### src/rtl/sysid_info_regs.sv
// System identity and uptime register slave for the lightweight HPS bridge.
// Word map: 0 ID, 1 build timestamp, 2 uptime low (latches high half),
// 3 latched uptime high, 4 scratch, 5 control/status, 6-7 reserved (read 0).
// Bus handshake: a read strobe sampled on a clock edge produces readdata and
// readdatavalid from that same edge, so both are seen one cycle after the
// request. There is no waitrequest. Writes land on the sampling edge. A read
// and a write in the same cycle service the read and discard the write.
// PRESCALE must lie in 1..65535 and CNT_W must lie in 33..64.
module sysid_info_regs #(
    parameter logic [31:0] SYSTEM_ID       = 32'h0000_0391,
    parameter logic [31:0] BUILD_TIMESTAMP = 32'd1616605598,
    parameter int unsigned PRESCALE        = 50,
    parameter int unsigned CNT_W           = 64
) (
    input  logic        clock,
    input  logic        reset_n,
    input  logic [2:0]  address,
    input  logic        read,
    input  logic        write,
    input  logic [31:0] writedata,
    input  logic [3:0]  byteenable,
    output logic [31:0] readdata,
    output logic        readdatavalid
);

    localparam int unsigned PS_W = (PRESCALE > 1) ? $clog2(PRESCALE) : 1;
    localparam int unsigned HI_W = CNT_W - 32;
    localparam logic [PS_W-1:0] PS_LAST = PS_W'(PRESCALE - 1);

    localparam logic [2:0] ADDR_ID      = 3'd0;
    localparam logic [2:0] ADDR_TSTAMP  = 3'd1;
    localparam logic [2:0] ADDR_LO      = 3'd2;
    localparam logic [2:0] ADDR_HI      = 3'd3;
    localparam logic [2:0] ADDR_SCRATCH = 3'd4;
    localparam logic [2:0] ADDR_CTRL    = 3'd5;

    logic [31:0]      readdata_q, readdata_d;
    logic             readdatavalid_q, readdatavalid_d;
    logic [31:0]      scratch_q, scratch_d;
    logic [CNT_W-1:0] uptime_q, uptime_d;
    logic [HI_W-1:0]  snapshot_q, snapshot_d;
    logic [PS_W-1:0]  prescaler_q, prescaler_d;
    logic             ovf_q, ovf_d;
    logic             enable_q, enable_d;

    logic             wr_en;
    logic             ctrl_wr;
    logic             scratch_wr;
    logic             clear;
    logic             tick;
    logic             wrap;
    logic             snap_ld;
    logic [31:0]      rd_mux;

    // Decode strobes; a coincident read wins and the write is dropped.
    always_comb begin
        wr_en      = write & ~read;
        ctrl_wr    = wr_en & (address == ADDR_CTRL);
        scratch_wr = wr_en & (address == ADDR_SCRATCH);
        clear      = ctrl_wr & writedata[1];
        tick       = enable_q & (prescaler_q == PS_LAST);
        // Clear suppresses the increment, so it also suppresses the wrap.
        wrap       = tick & ~clear & (&uptime_q);
        snap_ld    = read & (address == ADDR_LO);
    end

    // Read data mux; unused bits and reserved words read as zero.
    always_comb begin
        rd_mux = '0;
        case (address)
            ADDR_ID:      rd_mux = SYSTEM_ID;
            ADDR_TSTAMP:  rd_mux = BUILD_TIMESTAMP;
            ADDR_LO:      rd_mux = uptime_q[31:0];
            ADDR_HI:      rd_mux[HI_W-1:0] = snapshot_q;
            ADDR_SCRATCH: rd_mux = scratch_q;
            ADDR_CTRL: begin
                rd_mux[0] = enable_q;
                rd_mux[8] = ovf_q;
            end
            default:      rd_mux = '0;
        endcase
    end

    // Next-state logic for the counter, control bits, scratch and read port.
    always_comb begin
        prescaler_d     = prescaler_q;
        uptime_d        = uptime_q;
        ovf_d           = ovf_q;
        enable_d        = enable_q;
        scratch_d       = scratch_q;
        snapshot_d      = snapshot_q;
        readdatavalid_d = read;
        readdata_d      = readdata_q;

        if (clear) begin
            prescaler_d = '0;
            uptime_d    = '0;
        end else if (enable_q) begin
            if (tick) begin
                prescaler_d = '0;
                uptime_d    = uptime_q + CNT_W'(1);
            end else begin
                prescaler_d = prescaler_q + PS_W'(1);
            end
        end

        // Overflow set takes priority over a same-edge write-1-to-clear.
        if (wrap) begin
            ovf_d = 1'b1;
        end else if (ctrl_wr & writedata[8]) begin
            ovf_d = 1'b0;
        end

        if (ctrl_wr) begin
            enable_d = writedata[0];
        end

        for (int i = 0; i < 4; i++) begin
            if (scratch_wr & byteenable[i]) begin
                scratch_d[8*i +: 8] = writedata[8*i +: 8];
            end
        end

        // The low-word read captures the pre-increment high half, keeping the pair coherent.
        if (snap_ld) begin
            snapshot_d = uptime_q[CNT_W-1:32];
        end

        if (read) begin
            readdata_d = rd_mux;
        end
    end

    // State registers with asynchronous active-low reset.
    always_ff @(posedge clock or negedge reset_n) begin
        if (!reset_n) begin
            readdata_q      <= '0;
            readdatavalid_q <= 1'b0;
            scratch_q       <= '0;
            uptime_q        <= '0;
            snapshot_q      <= '0;
            prescaler_q     <= '0;
            ovf_q           <= 1'b0;
            enable_q        <= 1'b1;
        end else begin
            readdata_q      <= readdata_d;
            readdatavalid_q <= readdatavalid_d;
            scratch_q       <= scratch_d;
            uptime_q        <= uptime_d;
            snapshot_q      <= snapshot_d;
            prescaler_q     <= prescaler_d;
            ovf_q           <= ovf_d;
            enable_q        <= enable_d;
        end
    end

    assign readdata      = readdata_q;
    assign readdatavalid = readdatavalid_q;

endmodule

### config.mk
export PLATFORM = asap7
export DESIGN_NAME = sysid_info_regs
export DESIGN_NICKNAME = d
export VERILOG_FILES = /design/src/rtl/sysid_info_regs.sv
export SDC_FILE = /design/constraint.sdc
export NUM_CORES = 1
export LEC_CHECK = 0
export BUFFER_PORTS_ARGS = -buffer_cell BUFx2_ASAP7_75t_R
export CAP_MARGIN = 40
export CORE_ASPECT_RATIO = 1.25
export CORE_MARGIN = 0.75
export CORE_UTILIZATION = 50
export CORNER = BC
export CTS_CLUSTER_SIZE = 30
export DETAILED_ROUTE_END_ITERATION = 8
export GPL_ROUTABILITY_DRIVEN = 0
export HOLD_SLACK_MARGIN = 3.0
export PLACE_DENSITY = 0.7
export SLEW_MARGIN = 5
export SYNTH_ARGS = -nofsm -noshare
export SYNTH_HDL_FRONTEND = slang
export SYNTH_SLANG_ARGS = --single-unit
export TNS_END_PERCENT = 10
### constraint.sdc
# times in ps, capacitances in fF
create_clock -name clock -period 405 [get_ports clock]
set_input_delay 40.5 -clock clock [delete_from_list [all_inputs] [get_ports clock]]
set_output_delay 40.5 -clock clock [all_outputs]
set_load 5 [all_outputs]
# Word-level counts from Yosys, hierarchy flattened
# Index checks and enable logic that the tools add are counted.
# classes
n_addsub	2
n_mux	12
n_reduce_logical	7
n_eq_ne	6
bitwise	15
# ops
cell	count
2-to-1 mux 64 bit	3
one-hot mux 23 bit (5 select lines)	1
adder 64 x 1 -> 64 bit (second input constant)	1
AND reduction 64 bit	1
one-hot mux 7 bit (5 select lines)	1
2-to-1 mux 6 bit	3
bitwise AND 1 bit	13
one-hot mux 1 bit (5 select lines)	2
adder 6 x 1 -> 6 bit (second input constant)	1
== test 3 x 2 -> 1 bit (second input constant)	2
== test 3 bit (second input constant)	2
== test 6 bit (second input constant)	1
nonzero test 2 bit	3
== test 3 x 1 -> 1 bit (second input constant)	1
zero test 3 bit	1
2-to-1 mux 1 bit	2
inverter 1 bit	2
AND reduction 2 bit	1
OR reduction 2 bit	1
# totals
register_bits	169
word_cells	53
inputBits	43
output_inout_bits	33

# Logic depth before layout (Yosys ltp)
# Gate-level depths: netlist of the first run.
# logic_depth
depth_word	8
mapped_depth	9
depth_no_buf	6

# Worst setup path after synthesis of the first run
# No wires, ideal clock.
# synth_path
path_type	reg-to-reg
startpoint	register uptime_q[3]
endpoint	register uptime_q[16]
period_less_slack_ps	250.1
t_required_ps	390.4
setup_ps	14.6
t_arrival_ps	235.5
n_path_buf	0
setup_slack_ps	154.9
path_stages_with_launch	7
cell_sequence	DFFASRHQNx1 -> OR4x1 -> OR3x1 -> OR3x1 -> OR5x1 -> XOR2x2 -> AND2x2
# synth_via
elab_chain_len	4
# synth_rtl
element	line	source
start, declared	40	logic [CNT_W-1:0] uptime_q, uptime_d;
start signal, assigned	149	uptime_q <= uptime_d;
adder 64 x 1 -> 64 bit	101	uptime_d = uptime_q + CNT_W'(1);
2-to-1 mux 64 bit	99	if (tick) begin
2-to-1 mux 64 bit	98	end else if (enable_q) begin
2-to-1 mux 64 bit	95	if (clear) begin
# Every way passes these cells. The select of a mux whose other input is x is not followed.
# A chain may end at the register's enable or synchronous reset.

# Worst setup path in the final report of the first run
# layout_path
startpoint	register uptime_q[8]
endpoint	register uptime_q[62]
# The elaborated chain is that of the path after synthesis.

==> results_dict.tcl, run 1 <==
set metrics [dict create \
    dpl_worst_slack_ps 108 \
    placed_cells_incl_taps 1171 \
    synth_area_um2 131 \
    setup_slack_ps 101 \
    slew_headroom_pct 50.4 \
    p_seq_share_pct 43.9 \
    syn_area_per_cell_um2 0.157 \
    cts.repair.resized 0 \
    synthDistinctLibCells 31 \
    path_clk_slew_ps 13 \
    setup_viol 0 \
    clock_latency_ps 68 \
    ys.flop_type "DFFASRHQNx1" \
    slowest_stage "OR5x1" \
    synth_comb_area_leader "simple AND/OR/NAND/NOR gates" \
    synthArstFlopShare_pct 100 \
    comb_power_share_pct 19.8 \
    clockRootBuffer "BUFx4" \
    syn_inst 835 \
    fin_cells 1271 \
    finalHoldViolCount 0 \
    layout-drive-gt1-share_pct 36.8 \
    synth_seq_cells 169 \
    cts.sinks 169 \
    grt_setup_unrepaired "no" \
    synthAdderAreaFrac_pct 0 \
    io_pins 76 \
    cts_setup_buffers 0 \
    ff2ff_path_depth 6 \
    holdPathStages 3 \
    ys_warn_count 1 \
    post_drt_wl_per_cell_um 2.24 \
    ys_seq_area_share_pct 48.9 \
    grt_use_total_pct 11.2 \
    cp.arrival_ps 355 \
    critPathCaptureType "register" \
    peakVddDrop_v 0.00346 \
    crit_fanout 13 \
    crit_chain "OR4x1, OR5x1, OR5x1, OR5x1, XOR2x2, AND2x2" \
    grt_pass1_wl_mm 4.52 \
    rows 66 \
    p_sw_mw 0.488 \
    grt_pass1_vias 8409 \
    fin_skew_ps 7.25 \
    fmax_mhz 3290 \
    crit_buf_inv 0 \
    die_h_um 19.6 \
    fillers 1333 \
    path_common_cell "OR5x1" \
    leakagePower_nw 74.6 \
    hold_class "in -> reg" \
    report.final.slew_viol_count 0 \
    path_delay_family "simple AND/OR/NAND/NOR gates" \
    area_growth_pct 19.1 \
    diodes 0 \
    place_area_um2 145 \
    wl_mm 2.85 \
    cp_data_required_time_ps 456 \
    die_w_um 16.0 \
    status "finished, final reports clean" \
    max_cap_viol_count 0 \
    ant_nets 0 \
    cts_htree_levels 4 \
    cts_made_buffers 17 \
    coreArea_um2 257 \
    grt_max_degree 65 \
    dieArea_um2 313 \
    synthSimpleGateAreaFrac_pct 23.1 \
    vias_per_cell 7.34 \
    numPortBuffers 75 \
    dp_hpwl_mm 2.03 \
    criticalPathCategory "reg -> reg" \
    first_iter_violations 286 \
    synth_compound_area_share_pct 18.1 \
    worstSetupPathDepth 6 \
    pwr_density_cell_mw_per_mm2 10200 \
    clock_path_buffers 2 \
    power_frac_clock_pct 36.3 \
    slowest_delay_ps 67 \
    initial_core_util_pct 51.0 \
    grt_overflow 0 \
    cts_tree "built" \
    drtPass1Iterations 3 \
    stdcell_area_um2 156 \
    internal-power_mw 1.11 \
    tns_ps 0 \
    worst_pin_slew_ps 159 \
    fin_crit_ps 304 \
    synth_xor_area_share_pct 5.27 \
    post-route-period-util_pct 75.0 \
    drc 0 \
    critPathLaunchType "register" \
    nets 1169 \
    vias 9325 \
    swShare_pct 30.6 \
]
[area by class of cell]
cell class / count / area [um^2] / share of cell area (%)
flip-flops and latches: 169 / 64.1 / 41.1
multi-input cells: 567 / 60.8 / 39.0
repair buffers: 153 / 12.2 / 7.84
tie cells: 169 / 7.39 / 4.74
clock buffers: 25 / 4.74 / 3.04
well taps: 132 / 3.85 / 2.47
inverters: 49 / 2.14 / 1.37
clock inverters: 7 / 0.642 / 0.412
[cells in the mapped netlist (all sizes together), types with 25 or more instances]
library cell	number	area share, %
DFFASRHQN	169	49
AND2	74	4.9
OA21	46	3.6
XOR2	34	4.2
NAND2	49	3.3
INV	49	1.6
BUF	49	2.9
OA22	25	2.8
OR4	64	5.0
AOI21	61	5.4
OA211	28	2.5
OR3	53	3.5
[per-layer routing]
layer  part of all wire, %  routed length [um]  global-route usage [%]  up-vias
M1                       -                   -                       -     3386
M2                      38                1080                    26.6     5276
M3                      51                1460                    23.5      602
M4                     8.7                 249                    2.16       61
M5                     2.1                  60                    2.46        0
M6                       0                   0                       0        0
M7                       0                   0                       0        -
[worst reg2reg max path: stages (launching register included)]
cell and delay (ps):
DFFASRHQNx1 59, OR4x1 47, OR5x1 68, OR5x1 46
OR5x1 32, XOR2x2 25, AND2x2 14
[worst paths after layout]
| path | from | slack, ps | end |
|---|---|---|---|
| setup / recovery | uptime_q[8] | 101 | uptime_q[62] |
| hold / removal | address[2] | 6 | readdata[7] |
| setup reg to reg | uptime_q[8] | 101 | uptime_q[62] |
| hold reg to reg | readdata[8] | 39 | readdata[8] |
| max in group asynchronous | reset_n | 307 | readdata[9] |
| min in group asynchronous | reset_n | 8 | uptime_q[63] |
[stage by stage]
step | hold WS (ps) | util, % | power [mW]
after floorplan | 14.7 | - | 0.939
after global placement | 38.5 | 56.2 | 1.00
after detailed placement | 38.6 | 56.5 | 1.01
after CTS | 3.39 | 60.5 | 1.59
after global routing | 3.44 | 60.7 | 1.64
final | 5.82 | 60.7 | 1.60
[layout by cell type (no fill, tap or decap), types with 3 or more instances in the layout]
cell type,n
DFFASRHQNx1,169
TIEHIx1,169
BUFx2,142
AND2x2,74
OR4x1,64
AOI21x1,61
OR3x1,53
INVx1,49
NAND2x1,48
OA21x2,46
XOR2x2,34
OA211x2,28
OA22x2,25
AND3x1,22
OR5x1,21
OAI21x1,17
OR2x2,16
BUFx10,16
NOR2x1,14
AO21x1,10
OAI22x1,9
XNOR2x2,9
BUFx3,8
NOR3x1,4
INVx5,4
AND4x1,3
AND5x1,3
BUFx8,3
BUFx12,3
[registers in the layout, summed over array words and instances (netlist names)]
| signal | count |
|---|---|
| prescaler_q | 6 |
| uptime_q | 64 |
| ovf_q | 1 |
| readdata | 32 |
| snapshot_q | 32 |
| scratch_q | 32 |
| enable_q | 1 |
| readdatavalid | 1 |
[power groups by stage]
stage | clock network [mW] | logic (mW) | registers (mW)
finish | 0.580 | 0.316 | 0.700
global route | 0.603 | 0.332 | 0.705
CTS | 0.581 | 0.314 | 0.699
detailed placement | 0 | 0.299 | 0.710
global placement | 0 | 0.295 | 0.709
floorplan | 0 | 0.248 | 0.691
[what timing repair did]
action	CTS	global route
endpoints found under the setup margin	0	0
hold endpoints to repair	50	0
hold buffers	66	0
[logic make-up after synthesis]
logic type	Yosys count
AOI/OAI and AO/OA	201
buffers and inverters	98
and+or+nand+nor	323
DFF	169
xor gates and xnor gates	43
other	1
(Power assumes the default switching activity.)
==> run 2, diff against run 1 <==
--- a/config.mk
+++ b/config.mk
@@ -5,6 +5,7 @@
 export SDC_FILE = /design/constraint.sdc
 export NUM_CORES = 1
 export LEC_CHECK = 0
+export ABC_AREA = 1
 export BUFFER_PORTS_ARGS = -buffer_cell BUFx2_ASAP7_75t_R
 export CAP_MARGIN = 40
 export CORE_ASPECT_RATIO = 1.25
@@ -15,7 +16,7 @@
 export DETAILED_ROUTE_END_ITERATION = 8
 export GPL_ROUTABILITY_DRIVEN = 0
 export HOLD_SLACK_MARGIN = 3.0
-export PLACE_DENSITY = 0.7
+export PLACE_DENSITY = 0.72
 export SLEW_MARGIN = 5
 export SYNTH_ARGS = -nofsm -noshare
 export SYNTH_HDL_FRONTEND = slang
==> constraint.sdc (replaced) <==
# times in ps, capacitances in fF
create_clock -name clock -period 260 [get_ports clock]
set_input_delay 26 -clock clock [delete_from_list [all_inputs] [get_ports clock]]
set_output_delay 26 -clock clock [all_outputs]
set_load 5 [all_outputs]
==> run 2 against run 1 <==
Final cell count is 26% higher. Fmax is 29% higher. Sequential cell count stayed put. Global-route usage is 1.2 points higher. Wire length is 24% higher. Critical path depth is 4 higher. Largest power group unchanged.
==> results_dict.tcl, run 2 <==
set metrics [dict create \
    status "finished, final reports clean" \
    criticalPathCategory "reg -> reg" \
    leakagePower_nw 86.7 \
    yosys-top-cells-count "NOR2x1 (195), NAND2x1 (176), DFFASRHQNx1 (169), INVx1 (111), OA21x2 (70)" \
    grt_util_m3_pct 26.2 \
    fin_crit_ps 236 \
    vias_per_cell 6.85 \
    diodes 0 \
    grt_pass1_wl_mm 5.46 \
    path_clk_slew_ps 13 \
    layout-drive-gt1-share_pct 28.6 \
    syn_inst 1105 \
    largest_reg_flops 64 \
    crit_fanout 8 \
    die_h_um 20.9 \
    grt_overflow 0 \
    vias 11000 \
    first_iter_violations 287 \
    synth_compound_area_share_pct 19.9 \
    grt_use_m2_pct 29.2 \
    setup_viol 0 \
    crit_chain "INVx1, NOR2x1, NAND2x1, NOR2x2, NOR2x2, BUFx6f, NOR2x2, NAND2x1, OAI21x1, NOR2x1" \
    finalHoldViolCount 0 \
    numPortBuffers 75 \
    ant_nets 0 \
    cts_htree_levels 4 \
    layout_commonest_cell "NOR2x1" \
    die_w_um 17.1 \
    synthAdderAreaFrac_pct 0 \
    rows 71 \
    cts.sinks 169 \
    coreArea_um2 297 \
    crit_path_start "prescaler_q[1]" \
    path_common_cell "NOR2x2" \
    dp_hpwl_mm 2.59 \
    synthDistinctLibCells 34 \
    place_area_um2 166 \
    grt_max_degree 58 \
    worst_pin_slew_ps 162 \
    cp.arrival_ps 285 \
    clock_latency_ps 64 \
    synth.most_common_cell "NOR2x1" \
    drtPass1Iterations 4 \
    cts_made_buffers 17 \
    cts.repair.resized 0 \
    ys_warn_count 1 \
    fmax_mhz 4230 \
    cts_tree "built" \
    clock_path_buffers 2 \
    ys_seq_area_share_pct 42.4 \
    final_cell_mix "NOR2x1 (195), BUFx2 (189), NAND2x1 (175), DFFASRHQNx1 (169), TIEHIx1 (169)" \
    fin_skew_ps 4.11 \
    synth_area_leaders "DFFASRHQNx1 (42%), NOR2x1 (11%), NAND2x1 (10%)" \
    peakVddDrop_v 0.00859 \
    report.final.slew_viol_count 0 \
    synth_seq_cells 169 \
    synthSimpleGateAreaFrac_pct 31.2 \
    m4_usage_pct 2.32 \
    slowest_delay_ps 51 \
    yosysTopAreaCellShare_pct 42.4 \
    synth_comb_area_leader "simple AND/OR/NAND/NOR gates" \
    hold_start "address[1]" \
    nets 1497 \
    clockRootBuffer "BUFx4" \
    r2r-start "prescaler_q[1]" \
    syn_area_per_cell_um2 0.137 \
    critPathCaptureType "register" \
    largest-register "uptime_q" \
    initial_core_util_pct 50.9 \
    grt_setup_unrepaired "no" \
    wl_mm 3.54 \
    dieArea_um2 357 \
    io_pins 76 \
    stdcell_area_um2 180 \
    synth_area_um2 151 \
    post-route-period-util_pct 90.9 \
    drc 0 \
    max_cap_viol_count 0 \
    grt_use_total_pct 12.4 \
    yosysTopAreaCell "DFFASRHQNx1" \
    cp_data_required_time_ps 309 \
    synthArstFlopShare_pct 100 \
    tns_ps 0 \
    post_drt_wl_per_cell_um 2.20 \
    hold_class "in -> reg" \
    pwr_density_cell_mw_per_mm2 16200 \
    ys.flop_type "DFFASRHQNx1" \
    area_growth_pct 19.0 \
    slew_headroom_pct 49.5 \
    critPathLaunchType "register" \
    top_usage_layer "M2" \
    synth_xor_area_share_pct 0.106 \
    grt_pass1_vias 10000 \
    slowest_stage "DFFASRHQNx1" \
]
[run 2: cell count changes after synthesis, sizes merged, moves of 22 or more]
cell / before / now
OAI21: 17 / 64
OR4: 64 / 3
XOR2: 34 / 1
NOR2: 14 / 205
AO21: 10 / 44
OA21: 46 / 70
AOI21: 61 / 16
AND2: 74 / 45
NAND3: 0 / 26
INV: 49 / 116
OA211: 28 / 6
NAND2: 49 / 181
OR3: 53 / 0
[run 2: where the power goes]
group	leakage, nW	internal, mW	switching (mW)
Clock	4.56	0.492	0.368
Sequential	19.7	1.06	0.230
Combinational	62.4	0.363	0.397
Total	86.7	1.92	0.994
[run 2: layer usage]
layer | wire length (um) | vias to the layer above
M2 | 1290 | 6214
M4 | 320 | 71
M6 | 0 | 0
M5 | 76 | 0
M7 | 0 | -
M1 | - | 4098
M3 | 1850 | 625
[run 2: timing repair]
| action | 4_1_cts | 5_1_grt |
|---|---|---|
| setup buffers | 0 | 5 |
| endpoints found under the setup margin | 0 | 3 |
| hold buffers | 111 | 1 |
| hold endpoints to repair | 76 | 1 |
[run 2: final timing paths]
path,cells past startpoint,slack (ps),to
max,10,24,uptime_q[63]
min,5,7,readdata[0]
max reg2reg,10,24,uptime_q[63]
min reg2reg,1,40,readdata[16]
max in group asynchronous,5,182,scratch_q[16]
min in group asynchronous,5,16,enable_q
[run 2: worst max-delay path, delay by kind of cell, from the launching register on]
kind | cells | cell delay [ps]
AOI/OAI and AO/OA | 1 | 10
DFF | 1 | 51
buffers and inverters | 2 | 40
and+or+nand+nor | 7 | 112
[run 2: logic make-up (layout without fill, tap and decap cells)]
| group | Yosys count | count (layout) |
|---|---|---|
| xor gates and xnor gates | 1 | 1 |
| other | 1 | 169 |
| AOI/OAI and AO/OA | 264 | 264 |
| buffers and inverters | 171 | 363 |
| and+or+nand+nor | 499 | 499 |
| DFF | 169 | 169 |
[run 2: final cells by class]
type / count / area [um^2]
tie: 169 / 7.39
timing repair buffer: 217 / 16.7
inverter: 116 / 5.16
fill: 1588 / 117
clock inverter: 5 / 0.423
clock buffer: 25 / 4.58
sequential: 169 / 64.1
tap: 142 / 4.14
multi-input combinational: 764 / 77.5
[run 2: stage by stage]
step / setup WS [ps] / power [mW] / utilization, % / instances / hold slack, ps
after global routing: 19.2 / 3.00 / 60.6 / 1607 / 4.97
after CTS: 6.90 / 2.91 / 60.4 / 1601 / 3.84
after detailed placement: 10.2 / 2.00 / 56.0 / 1460 / 39.4
after global placement: 12.1 / 1.99 / 56.0 / 1460 / 39.5
after floorplan: 49.1 / 1.86 / - / 1273 / 0.208
final: 23.8 / 2.91 / 60.6 / 1607 / 6.94
